$ cat src/rtl/tm1638_pkg.sv
// Shared constants, encodings and command-selection helper for the TM1638 scan controller.
package tm1638_pkg;

    localparam logic [7:0] CMD_MODE_WR  = 8'h40;
    localparam logic [7:0] CMD_MODE_RD  = 8'h42;
    localparam logic [7:0] CMD_ADDR0    = 8'hC0;
    localparam logic [7:0] CMD_CTRL_ON  = 8'h88;
    localparam logic [7:0] CMD_CTRL_OFF = 8'h80;

    localparam int DISP_BYTES = 16;
    localparam int KEY_BYTES  = 4;

    typedef enum logic [1:0] {
        S_MODE = 2'd0,
        S_DISP = 2'd1,
        S_CTRL = 2'd2,
        S_KEYS = 2'd3
    } step_e;

    typedef enum logic [2:0] {
        ST_IDLE   = 3'd0,
        ST_ISSUE  = 3'd1,
        ST_WAIT   = 3'd2,
        ST_SETTLE = 3'd3,
        ST_GAP    = 3'd4
    } state_e;

    typedef struct packed {
        logic [7:0] cmd;
        logic       r_nw;
        logic [4:0] cnt;
    } cmd_t;

    // Command byte, direction and data-byte count for one step of the frame.
    function automatic cmd_t cmd_for(input step_e step, input logic disp_on, input logic [2:0] bri);
        cmd_t c;
        c.cmd  = CMD_MODE_WR;
        c.r_nw = 1'b0;
        c.cnt  = 5'd0;
        case (step)
            S_MODE: begin
                c.cmd = CMD_MODE_WR;
            end
            S_DISP: begin
                c.cmd = CMD_ADDR0;
                c.cnt = 5'(DISP_BYTES);
            end
            S_CTRL: begin
                c.cmd = disp_on ? (CMD_CTRL_ON | {5'd0, bri}) : CMD_CTRL_OFF;
            end
            S_KEYS: begin
                c.cmd  = CMD_MODE_RD;
                c.r_nw = 1'b1;
                c.cnt  = 5'(KEY_BYTES);
            end
            default: begin
                c.cmd = CMD_MODE_WR;
            end
        endcase
        return c;
    endfunction

endpackage

$ cat src/rtl/tm1638_disp_ram.sv
// 16x8 display RAM: synchronous write, asynchronous read (a same-cycle read sees the old byte).
module tm1638_disp_ram
    import tm1638_pkg::*;
(
    input  logic       mclk,
    input  logic       we_i,
    input  logic [3:0] waddr_i,
    input  logic [7:0] wdata_i,
    input  logic [3:0] raddr_i,
    output logic [7:0] rdata_o
);

    logic [7:0] mem_q [DISP_BYTES];

    // Host write port; contents are left to configuration-time initialisation.
    always_ff @(posedge mclk) begin
        if (we_i) begin
            mem_q[waddr_i] <= wdata_i;
        end
    end

    assign rdata_o = mem_q[raddr_i];

endmodule

$ cat src/rtl/tm1638_scan_controller.sv
// Frame sequencer for a TM1638: mode, display data, control and key-scan commands,
// handed to an external byte transceiver, with a refresh gap between frames.
module tm1638_scan_controller
    import tm1638_pkg::*;
#(
    parameter int REFRESH_CYCLES = 100000
)
(
    input  logic        mclk,
    input  logic        rst,
    input  logic        enable_i,
    input  logic        ram_we_i,
    input  logic [3:0]  ram_waddr_i,
    input  logic [7:0]  ram_wdata_i,
    input  logic        display_on_i,
    input  logic [2:0]  brightness_i,
    output logic [31:0] keys_o,
    output logic        keys_valid_o,
    output logic        busy_o,
    output logic        com_start_o,
    input  logic        com_stop_i,
    output logic        r_nw_o,
    output logic [4:0]  data_cnt_o,
    input  logic        cmd_request_i,
    input  logic [4:0]  data_addr_i,
    output logic [7:0]  wdata_o,
    input  logic [7:0]  rdata_i,
    input  logic        rdata_valid_i
);

    localparam int GAP_W = $clog2(REFRESH_CYCLES + 1);

    state_e           state_q;
    step_e            step_q;
    logic [GAP_W-1:0] gap_q;
    logic [7:0]       cmd_q;
    logic             r_nw_q;
    logic [4:0]       data_cnt_q;
    logic             com_start_q;
    logic             busy_q;
    logic             keys_valid_q;
    logic [31:0]      keys_q;
    logic [31:0]      key_buf_q;
    logic             rdv_prev_q;

    step_e            issue_step_d;
    cmd_t             issue_cmd_d;
    logic             key_edge_d;
    logic [7:0]       ram_rdata_s;
    logic             unused_s;

    tm1638_disp_ram u_disp_ram (
        .mclk    (mclk),
        .we_i    (ram_we_i),
        .waddr_i (ram_waddr_i),
        .wdata_i (ram_wdata_i),
        .raddr_i (data_addr_i[3:0]),
        .rdata_o (ram_rdata_s)
    );

    assign unused_s = data_addr_i[4];

    // Next command to issue and key-byte capture strobe.
    always_comb begin
        issue_step_d = step_q;
        if (state_q == ST_SETTLE) begin
            issue_step_d = step_e'(step_q + 2'd1);
        end else begin
            issue_step_d = step_q;
        end
        issue_cmd_d = cmd_for(issue_step_d, display_on_i, brightness_i);
        key_edge_d  = rdata_valid_i && !rdv_prev_q && (step_q == S_KEYS) && busy_q;
    end

    // Frame FSM with all transceiver-facing and status outputs registered.
    always_ff @(posedge mclk) begin
        if (rst) begin
            state_q      <= ST_IDLE;
            step_q       <= S_MODE;
            gap_q        <= '0;
            cmd_q        <= 8'h00;
            r_nw_q       <= 1'b0;
            data_cnt_q   <= 5'd0;
            com_start_q  <= 1'b0;
            busy_q       <= 1'b0;
            keys_valid_q <= 1'b0;
            keys_q       <= 32'h0000_0000;
            key_buf_q    <= 32'h0000_0000;
            rdv_prev_q   <= 1'b0;
        end else begin
            com_start_q  <= 1'b0;
            keys_valid_q <= 1'b0;
            rdv_prev_q   <= rdata_valid_i;
            if (key_edge_d) begin
                key_buf_q[{data_addr_i[1:0], 3'b000} +: 8] <= rdata_i;
            end
            case (state_q)
                ST_IDLE: begin
                    if (enable_i && (gap_q == '0)) begin
                        state_q     <= ST_ISSUE;
                        step_q      <= issue_step_d;
                        cmd_q       <= issue_cmd_d.cmd;
                        r_nw_q      <= issue_cmd_d.r_nw;
                        data_cnt_q  <= issue_cmd_d.cnt;
                        com_start_q <= 1'b1;
                        busy_q      <= 1'b1;
                    end
                end
                ST_ISSUE: begin
                    state_q <= ST_WAIT;
                end
                ST_WAIT: begin
                    if (com_stop_i) begin
                        state_q <= ST_SETTLE;
                        if (step_q == S_KEYS) begin
                            keys_q       <= key_buf_q;
                            keys_valid_q <= 1'b1;
                        end
                    end
                end
                ST_SETTLE: begin
                    // The transceiver must drop com_stop before the next command may start.
                    if (!com_stop_i) begin
                        if (step_q == S_KEYS) begin
                            state_q    <= ST_GAP;
                            step_q     <= S_MODE;
                            gap_q      <= GAP_W'(REFRESH_CYCLES);
                            busy_q     <= 1'b0;
                            r_nw_q     <= 1'b0;
                            data_cnt_q <= 5'd0;
                        end else begin
                            state_q     <= ST_ISSUE;
                            step_q      <= issue_step_d;
                            cmd_q       <= issue_cmd_d.cmd;
                            r_nw_q      <= issue_cmd_d.r_nw;
                            data_cnt_q  <= issue_cmd_d.cnt;
                            com_start_q <= 1'b1;
                        end
                    end
                end
                ST_GAP: begin
                    // GAP spans REFRESH_CYCLES cycles; IDLE then takes one decision cycle.
                    if (gap_q > GAP_W'(1)) begin
                        gap_q <= gap_q - GAP_W'(1);
                    end else begin
                        gap_q   <= '0;
                        state_q <= ST_IDLE;
                    end
                end
                default: begin
                    state_q <= ST_IDLE;
                    busy_q  <= 1'b0;
                end
            endcase
        end
    end

    // Byte presented to the transceiver: command, display data, or zero during reads.
    always_comb begin
        wdata_o = 8'h00;
        if (cmd_request_i) begin
            wdata_o = cmd_q;
        end else if (!r_nw_q) begin
            wdata_o = ram_rdata_s;
        end else begin
            wdata_o = 8'h00;
        end
    end

    assign keys_o       = keys_q;
    assign keys_valid_o = keys_valid_q;
    assign busy_o       = busy_q;
    assign com_start_o  = com_start_q;
    assign r_nw_o       = r_nw_q;
    assign data_cnt_o   = data_cnt_q;

endmodule

$ cat config.mk
export PLATFORM = asap7
export DESIGN_NAME = tm1638_scan_controller
export DESIGN_NICKNAME = d
export VERILOG_FILES = /design/src/rtl/tm1638_pkg.sv /design/src/rtl/tm1638_disp_ram.sv /design/src/rtl/tm1638_scan_controller.sv
export SDC_FILE = /design/constraint.sdc
export NUM_CORES = 1
export LEC_CHECK = 0
export BUFFER_PORTS_ARGS = -buffer_cell BUFx2_ASAP7_75t_R
export CORE_ASPECT_RATIO = 1.2
export CORE_MARGIN = 1
export CORE_UTILIZATION = 61
export CORNER = WC
export CTS_CLUSTER_DIAMETER = 5
export CTS_CLUSTER_SIZE = 16
export DETAILED_ROUTE_END_ITERATION = 12
export PLACE_DENSITY = 0.82
export SYNTH_ARGS = -nofsm -noshare
export SYNTH_HDL_FRONTEND = slang
export SYNTH_HIERARCHICAL = 1
export SYNTH_MINIMUM_KEEP_SIZE = 0
export SYNTH_SLANG_ARGS = --single-unit
$ cat constraint.sdc
# times in ps, capacitances in fF
create_clock -name mclk -period 550 [get_ports mclk]
set_clock_uncertainty 5 [all_clocks]
set_input_delay 110 -clock mclk [delete_from_list [all_inputs] [get_ports mclk]]
set_output_delay 110 -clock mclk [all_outputs]
set_load 5 [all_outputs]
==> metrics, run 1 <==
Sw Ratio around 26%; RSZ-0062 raised after global routing true; Comb pwr share 20.6%; Clk pwr share 30.5%; Area Growth Syn to Fin 4.712%; fin nets 1,341; worst hold path stage count 2; vias per inst between 7 and 8; top cell type by total area after synthesis DFFHQNx1; Total Power 1.031 mW; DP HPWL 1875 µm; max-slew violations 0; FF-to-FF path depth 6; Worst Hold End key_buf_q[15]; I/O Buffers 80; GRT Residual Overflow 0; Synth Cell Area around 160 µm²; WP data arrival 476 ps; worst-skew pair later-pin latency approximately 140 ps; Post-Synthesis Cells 1,297; CTS tree done; vias in the first global route approximately 9,500; top-count cell post-synth NAND2x1; HP Class input port to flip-flop; # fillers 1,325; Seq pwr share 48.9%; post-route setup slack -40.69 ps; Core Area 265.6 µm²; post-route ant nets 0; post-route cell area 171.7 µm²; Ys Warns 33; run status finished with violations; VDD IR max ~2.2 mV; DR iter-0 viols 261; R2R Path End gap_q[14]; WP data required between 400 and 500 ps; first-pass GRT wire length 4476 µm; Placed Area 160.6 µm²; Slew @ Worst Pin around 250 ps; Area contributors post-synth DFFHQNx1 (40%), NAND2x1 (13%), OA211x2 (9.6%); gr usage total under 10%; # IOs 85; #FFs+latches synth between 200 and 250; Crit. End Element primary output; Avg Inst Size Synth 0.1264 µm²; pre-CTS WS -33.58 ps; Net Sw Power 0.2676 mW; Hold WS 19.65 ps; Sequential Area 65.90 µm²; Final Hold Fails 0; die area between 300 and 400 µm²; HP Start rdata_i[7]; Pre-antenna DRT Iters 4; final wirelength between 2000 and 3000 µm; ant diodes 0; Synth top area share 40.18%; Die W 16.97 µm; crit path max fanout 2; Final min period ~590 ps; Primary FF master, synth DFFHQNx1; Initial Util 61.75%; crit share post-route 107.4%; Rel. slew slack between 20 and 25%; clock sink total 226; leakage around 2100 nW; synth cell count leaders NAND2x1 (237), DFFHQNx1 (226), INVx1 (161); crit path kind flip-flop to primary output; startpoint types flip-flop; Reg-to-Reg Start gap_q[7]; FFs w/ async S/R, synth 0%; pwr dens about 6000 nW/µm²; share of layout cells above drive strength 1 39.33%; clock root buffer BUFx4; clk slew on worst S/H paths 29 ps; unique cell type count in the Yosys netlist 42; Reg2Reg Setup Slack 49 ps; Final GP Congestion 0.5525; Max Buffers Root-to-Sink 3; Fmax 1693 MHz; vias post-DR 10,450; post-synthesis sequential area ratio 40.18%; final setup violation count 8; multi-input logic area between 70 and 80 µm²; num rows 66; number of H-tree levels 1; P_int ~0.76 mW; violated checks setup timing; Num CTS Buffers 23; Die H 19.96 µm; Max-Cap Viols 0; largest net degree at the start of global routing 54; Wirelength per Cell 1.935 µm; DRC Markers 0
==> final cells by class <==
cell class,instances,share of cell area (%)
Clock buffer,31,3.286
Clock inverter,11,1.265
Inverter,165,4.254
Multi-Input combinational cell,730,43.13
Sequential cell,226,38.38
Tap cell,132,2.241
Tie cell,3,0.07641
Timing Repair Buffer,156,7.370
==> cells by family after synthesis <==
group	synth area share (%)
flip-flops	40.18
buffers and inverters	14.68
other	0.02667
AO/OA/AOI/OAI	23.28
AND/OR/NAND/NOR	21.34
XOR/XNOR	0.4890
==> metal layers <==
metal | global-route usage (%) | wire length (µm) | vias to the layer above
M6 | 0 | 0 | 0
M1 | - | - | 4251
M2 | 23.00 | 1094 | 5618
M4 | 1.821 | 236 | 71
M3 | 20.75 | 1421 | 507
M7 | 0 | 0 | -
M5 | 1.783 | 61 | 0
==> worst max path at each step <==
| stage | from | endpoint | cells past startpoint |
|---|---|---|---|
| final | u_disp_ram/mem_q[6][7] | wdata_o[7] | 6 |
| after global routing | u_disp_ram/mem_q[6][3] | wdata_o[3] | 6 |
| after CTS | u_disp_ram/mem_q[7][0] | wdata_o[0] | 6 |
| after detailed placement | data_addr_i[1] | wdata_o[6] | 8 |
| after global placement | data_addr_i[1] | wdata_o[6] | 8 |
| after floorplan | data_addr_i[1] | wdata_o[6] | 6 |
==> state kept, by name, indices dropped and copies added (netlist names) <==
register,count
data_cnt_o,2
keys_valid_o,1
state_q,3
busy_o,1
com_start_o,1
u_disp_ram/mem_q,128
step_q,2
key_buf_q,32
keys_o,32
rdv_prev_q,1
gap_q,17
cmd_q,6
==> repair_timing <==
| action | 4_1_cts | 5_1_grt |
|---|---|---|
| setup buffers | 32 | 5 |
| cloned | 0 | 0 |
| resized for setup | 20 | 6 |
| pin swaps | 19 | 19 |
| hold buffers | 1 | 0 |
| endpoints found under the hold margin | 1 | 0 |
| setup endpoints to repair | 8 | 8 |
==> stage by stage <==
stage | TNS [ps] | util (%) | std cells
after floorplan | 0 | - | 1299
after global placement | -185.7 | 60.46 | 1374
after detailed placement | -189.7 | 60.46 | 1374
after CTS | -307.9 | 64.47 | 1449
after global routing | -414.3 | 64.66 | 1454
final | -279.4 | 64.66 | 1454
==> power groups by stage <==
stage          registers, mW  clock network [mW]  logic (mW)
2_1_floorplan          0.515                   0       0.175
3_3_place_gp           0.519                   0       0.188
3_5_place_dp           0.520                   0       0.190
4_1_cts                0.504               0.316       0.208
5_1_grt                0.507               0.329       0.221
6_report               0.504               0.315       0.212
==> worst max-delay path, cell delays in order, from the launching register on <==
cell and delay (ps):
DFFHQNx1 88, NAND2x1 16, OA211x2 56, OA33x2 66, AND2x4 33, AO22x2 43, BUFx6f 32
==> layout by cell type, fill, tap and decap left out, drive strengths merged, types with 4 or more instances in the layout <==
| master | instances |
|---|---|
| DFFHQN | 226 |
| OA33 | 16 |
| OA21 | 112 |
| AND4 | 10 |
| AND2 | 19 |
| AND5 | 7 |
| INV | 171 |
| AOI21 | 6 |
| OA211 | 135 |
| OAI21 | 4 |
| NOR2 | 43 |
| OR5 | 7 |
| BUF | 187 |
| AO21 | 51 |
| AO22 | 6 |
| OR4 | 10 |
| NAND2 | 238 |
| OR2 | 8 |
| CKINVDC | 5 |
| AND3 | 25 |
| OR3 | 13 |
Power figures use the tool's default switching activity.
==> inputs of run 2 (changes only) <==
ABC_AREA = 1   (was unset)
==> metrics, run 2 <==
startpoint types flip-flop; DP HPWL 2048 µm; Worst path slowest cell DFFHQNx1; Pre-antenna DRT Iters 3; Fmax 1798 MHz; Wirelength per Cell just under 2 µm; Num CTS Buffers 29; GRT Residual Overflow 0; final setup violation count 6; Crit path max-delay family compound AO/OA/AOI/OAI gates; worst-skew pair later-pin latency approximately 150 ps; slowest stage delay, CP around 91 ps; Fin Setup TNS -22.32 ps; Reg-to-Reg Start state_q[0]; number of H-tree levels 1; Core Area 275.5 µm²; DR iter-0 viols 197; Area contributors post-synth DFFHQNx1 (39%), NAND2x1 (13%), OAI21x1 (9.9%); max-slew violations 0; Post-Synthesis Cells between 1,000 and 1,500; Seq pwr share 48.2%; post-route setup slack -6.326 ps; Synth top area share about two fifths; vias post-DR approximately 11,000; violated checks setup timing; Total Power 1.061 mW; die area roughly 350 µm²; post-synthesis sequential area ratio 38.58%; I/O Buffers 80; Ys Warns 33; CTS tree done; Synth Cell Area 170.8 µm²; ant diodes 0; Clk pwr share ~33%; unique cell type count in the Yosys netlist 35; first-pass GRT wire length 4817 µm; commonest non-fill, non-tap cells in the layout NAND2x1 (260), DFFHQNx1 (226), OAI21x1 (145); pwr dens 5675 nW/µm²; run status finished with violations; VDD IR max between 2 and 3 mV; CP Cell Sequence AOI21x1, AOI21x1, AOI21x1, NAND2x1, NAND2x2, AO22x2, BUFx6f; crit share post-route 101.2%; vias per inst 6.982; leakage ~2300 nW; Slew @ Worst Pin 218.5 ps; Final GP Congestion ~0.55; Net Sw Power 0.3183 mW; Avg Inst Size Synth 0.1301 µm²; WP data required 435 ps; Comb pwr share 18.9%; HP Start com_stop_i; Die W 17.28 µm; Crit. End Element primary output; RSZ-0062 raised after global routing true; gr usage total 10.29%; P_int around 0.74 mW; top cell type by total area after synthesis DFFHQNx1; Max-Cap Viols 0; Largest register FFs 128; Biggest register u_disp_ram/mem_q; Max Buffers Root-to-Sink 3; worst setup path start u_disp_ram/mem_q[4][3]; post-route ant nets 0; most frequent CP cell AOI21x1; vias in the first global route 9,992; Final Hold Fails 0; Rel. slew slack 31.73%; Initial Util 62.00%; Worst Path Buf+Inv 1; Area Growth Syn to Fin 9.441%; clock root buffer BUFx4; pre-CTS WS -5.483 ps; num rows 67; Final min period 556.3 ps; clk slew on worst S/H paths 28 ps; post-route cell area 186.9 µm²; crit path max fanout 2; WP data arrival 441 ps; Primary FF master, synth DFFHQNx1; Placed Area 171.3 µm²; #FFs+latches synth 226; Die H 20.33 µm; synth cell count leaders NAND2x1 (260), DFFHQNx1 (226), OAI21x1 (145); final wirelength 3030 µm; commonest non-fill, non-tap cell in the layout NAND2x1; FFs w/ async S/R, synth 0%; fin nets 1,419; HP Class input port to flip-flop; Sw Ratio 30.01%; # IOs 85; share of layout cells above drive strength 1 29.96%; clock sink total 226; crit path kind flip-flop to primary output; top-count cell post-synth NAND2x1; DRC Markers 0; largest net degree at the start of global routing 66
[run 2: cell families (layout without fill, tap and decap cells)]
family | Yosys count | count (layout) | synth area share, %
other | 1 | 3 | 0.02561
buffers and inverters | 259 | 349 | 10.63
xor gates and xnor gates | 3 | 3 | 0.2817
AOI/OAI and AO/OA | 425 | 425 | 28.11
and+or+nand+nor | 399 | 399 | 22.37
DFF | 226 | 226 | 38.58
[run 2: power by group through the flow]
stage | sequential [mW] | clock (mW) | combinational, mW
floorplan | 0.525 | 0 | 0.154
global placement | 0.529 | 0 | 0.168
detailed placement | 0.529 | 0 | 0.171
CTS | 0.513 | 0.351 | 0.193
global route | 0.515 | 0.366 | 0.210
finish | 0.512 | 0.349 | 0.200
[run 2: final timing paths]
kind | end | slack, ps | cells after the start
worst min register to register | u_disp_ram/mem_q[10][2] | 70 | 1
worst min-delay path | state_q[1] | 17 | 4
worst max register to register | gap_q[1] | 74 | 9
worst max-delay path | wdata_o[3] | -6 | 7
[run 2: worst reg2reg max path: cells and delay by family (launching register included)]
family                 cells  stage delay (ps)
AND/OR/NAND/NOR            5              164
flip-flops                 1              109
buffers and inverters      2               96
AO/OA/AOI/OAI              2               80
[run 2: area by class of cell]
| type | instances | area [µm²] |
|---|---|---|
| Clock buffer | 32 | 5.482 |
| Fill cell | 1382 | 88.54 |
| Multi-Input combinational cell | 827 | 86.79 |
| Tie cell | 3 | 0.1312 |
| Sequential cell | 226 | 65.90 |
| Inverter | 127 | 5.803 |
| Timing Repair Buffer | 169 | 13.88 |
| Tap cell | 134 | 3.907 |
| Clock inverter | 21 | 5.030 |
[run 2: repair_timing]
| item | 4_1_cts | 5_1_grt |
|---|---|---|
| hold endpoints to repair | 2 | 16 |
| endpoints found under the setup margin | 8 | 8 |
| hold buffers | 2 | 8 |
| pin swaps | 31 | 29 |
| gates resized for setup | 26 | 0 |
| setup buffers | 38 | 14 |
[run 2: metrics by stage]
step	instances	util [%]	hold WS, ps
2_1_floorplan	1315	-	67.83
3_3_place_gp	1424	62.20	70.08
3_5_place_dp	1424	62.20	71.02
4_1_cts	1517	67.28	0.1152
5_1_grt	1539	67.86	8.075
6_report	1539	67.86	16.60
[run 2: metal layers]
| metal | wire, µm | vias up | global-route usage (%) |
|---|---|---|---|
| M6 | 0 | 0 | 0 |
| M2 | 1133 | 5839 | 23.07 |
| M4 | 250 | 84 | 2.000 |
| M3 | 1576 | 470 | 22.66 |
| M1 | - | 4353 | - |
| M5 | 69 | 0 | 1.876 |
| M7 | 0 | - | 0 |
==> inputs of run 3 (changes only) <==
--- a/config.mk
+++ b/config.mk
@@ -9,3 +9,2 @@
 export BUFFER_PORTS_ARGS = -buffer_cell BUFx2_ASAP7_75t_R
-export CORE_ASPECT_RATIO = 1.2
 export CORE_MARGIN = 1
@@ -16,2 +15,3 @@
 export DETAILED_ROUTE_END_ITERATION = 12
+export GPL_ROUTABILITY_DRIVEN = 1
 export PLACE_DENSITY = 0.82
==> constraint.sdc (replaced) <==
# times in ps, capacitances in fF
create_clock -name mclk -period 550 [get_ports mclk]
set_clock_uncertainty 5 [all_clocks]
set_input_delay 82.5 -clock mclk [delete_from_list [all_inputs] [get_ports mclk]]
set_output_delay 82.5 -clock mclk [all_outputs]
set_load 5 [all_outputs]
==> metrics, run 3 (synthesis results as in run 2) <==
run status complete, no violations; Total Power 1.118 mW; clk slew on worst S/H paths 28 ps; Cell Count, Final, Fillers Out 1,536; Clk pwr share 36.8%; num rows 61; Pre-antenna DRT Iters 3; Die H 18.73 µm; pwr dens about 6000 nW/µm²; worst hold path stage count 2; crit path max fanout 2; Worst path slowest cell DFFHQNx1; clock root buffer BUFx4; Largest register FFs ~130; P_int 0.7956 mW; crit share post-route between 90% and 100%; post-route cell area 187.3 µm²; crit path kind flip-flop to primary output; Core Area 274.8 µm²; vias post-DR 10,820; Highest Signal Layer M5; ant diodes 0; post-route setup slack between 10 and 15 ps; DP HPWL ~2000 µm; commonest non-fill, non-tap cells in the layout NAND2x1 (260), DFFHQNx1 (226), BUFx2 (155); Worst Path Buf+Inv 1; Final GP Congestion 0.5542; Max Buffers Root-to-Sink 3; vias in the first global route 10,040; I/O Buffers 80; GRT Residual Overflow 0; largest net degree at the start of global routing 66; Worst Hold End u_disp_ram/mem_q[13][1]; Wirelength per Cell 1.977 µm; Final min period around 540 ps; first-pass GRT wire length 4859 µm; number of H-tree levels 1; HP Start ram_wdata_i[1]; fin nets 1,425; Comb pwr share 17.3%; Initial Util 62.15%; WL M3 between 1500 and 2000 µm; Sw Ratio 28.62%; Slew @ Worst Pin 241.2 ps; final wirelength 3036 µm; CP Cell Sequence AOI21x1, AOI21x1, OAI21x1, NAND2x1, NAND2x2, AO22x1, BUFx3; Die W 18.73 µm; slowest stage delay, CP 85 ps; Final Util 68.16%; Biggest register u_disp_ram/mem_q; Crit path max-delay family compound AO/OA/AOI/OAI gates; placed cell count 1,403; pre-CTS WS 28.22 ps; # IOs 85; FF-to-FF path depth 7; DR iter-0 viols 229; final setup violation count 0; share of layout cells above drive strength 1 a little under a third; leakage about 2300 nW; max-slew violations 0; post-route ant nets 0; die area 350.9 µm²; vias per inst 7.042; Fin Setup TNS 0 ps; Reg-to-Reg Start state_q[1]; R2R Path End keys_o[13]; Crit. path cell count 7; WP data required 463 ps; WP data arrival 451 ps; most frequent CP cell AOI21x1; Net Sw Power 0.3199 mW; CTS tree done; clock sink total 226; DRC Markers 0; startpoint types flip-flop; HP Class input port to flip-flop; # fillers 1,309; Seq pwr share 45.8%; Placed Area 169.8 µm²; gr usage total 10.52%; Num CTS Buffers 31; Fmax between 1500 and 2000 MHz; Reg2Reg Setup Slack 72 ps; RSZ-0062 raised after global routing true; Final Hold Fails 0; Area Growth Syn to Fin 9.662%; commonest non-fill, non-tap cell in the layout NAND2x1; Crit. End Element primary output; WL M4 266 µm; Hold WS a little over 9 ps; Rel. slew slack 24.61%; worst-skew pair later-pin latency 156 ps; VDD IR max roughly 5 mV; wire length on M2 1153 µm; Max-Cap Viols 0
## run 3: changes by cell type in the layout (fill, tap and decap cells not counted), moves of 3 or more
cell and change:
BUFx6f -8, CKINVDCx6p67 -3, BUFx2 +14, BUFx24 +3, BUFx5 -3, CKINVDCx5p33 -4
## run 3: worst max-delay path by stage
| stage | endpoint | from | slack (ps) |
|---|---|---|---|
| 5_1_grt | wdata_o[7] | u_disp_ram/mem_q[4][7] | -9 |
| 2_1_floorplan | keys_o[10] | state_q[1] | 101 |
| 6_report | wdata_o[7] | u_disp_ram/mem_q[4][7] | 12 |
| 3_5_place_dp | wdata_o[1] | data_addr_i[0] | 28 |
| 3_3_place_gp | wdata_o[1] | data_addr_i[0] | 27 |
| 4_1_cts | wdata_o[6] | u_disp_ram/mem_q[13][6] | 0.03 |
## run 3: area by class of cell
cell class,count,area (µm²),area share (%)
Multi-Input combinational cell,827,86.77,46.32
Sequential cell,226,65.90,35.18
Timing Repair Buffer,173,13.49,7.200
Clock buffer,39,7.421,3.962
Inverter,127,5.803,3.098
Clock inverter,19,4.243,2.265
Tap cell,122,3.558,1.899
Tie cell,3,0.1312,0.07006
## run 3: worst reg2reg max path, stage delays in order, from the launching register on
cell and delay (ps):
DFFHQNx1 117, INVx3 43, AND3x1 45, INVx1 22
OR3x1 50, BUFx6f 58, NAND2x1 69, OA211x2 47
## run 3: power by group through the flow
stage               Clock (mW)  Sequential, mW  Combinational [mW]
finish                   0.412           0.512               0.194
global route             0.429           0.515               0.203
CTS                      0.414           0.515               0.179
detailed placement           0           0.529               0.169
global placement             0           0.528               0.167
floorplan                    0           0.525               0.154
## run 3: metal layers
| layer | up-vias | track usage [%] |
|---|---|---|
| M5 | 0 | 1.796 |
| M7 | - | 0 |
| M1 | 4368 | - |
| M3 | 508 | 22.54 |
| M2 | 5863 | 24.38 |
| M4 | 78 | 2.257 |
| M6 | 0 | 0 |
## run 3: repair_timing
item / in CTS / in global routing
setup buffers: 14 / 25
resized for setup: 6 / 14
endpoints found under the setup margin: 7 / 8
hold buffers: 31 / 5
hold endpoints to repair: 37 / 9
pin swaps: 15 / 51
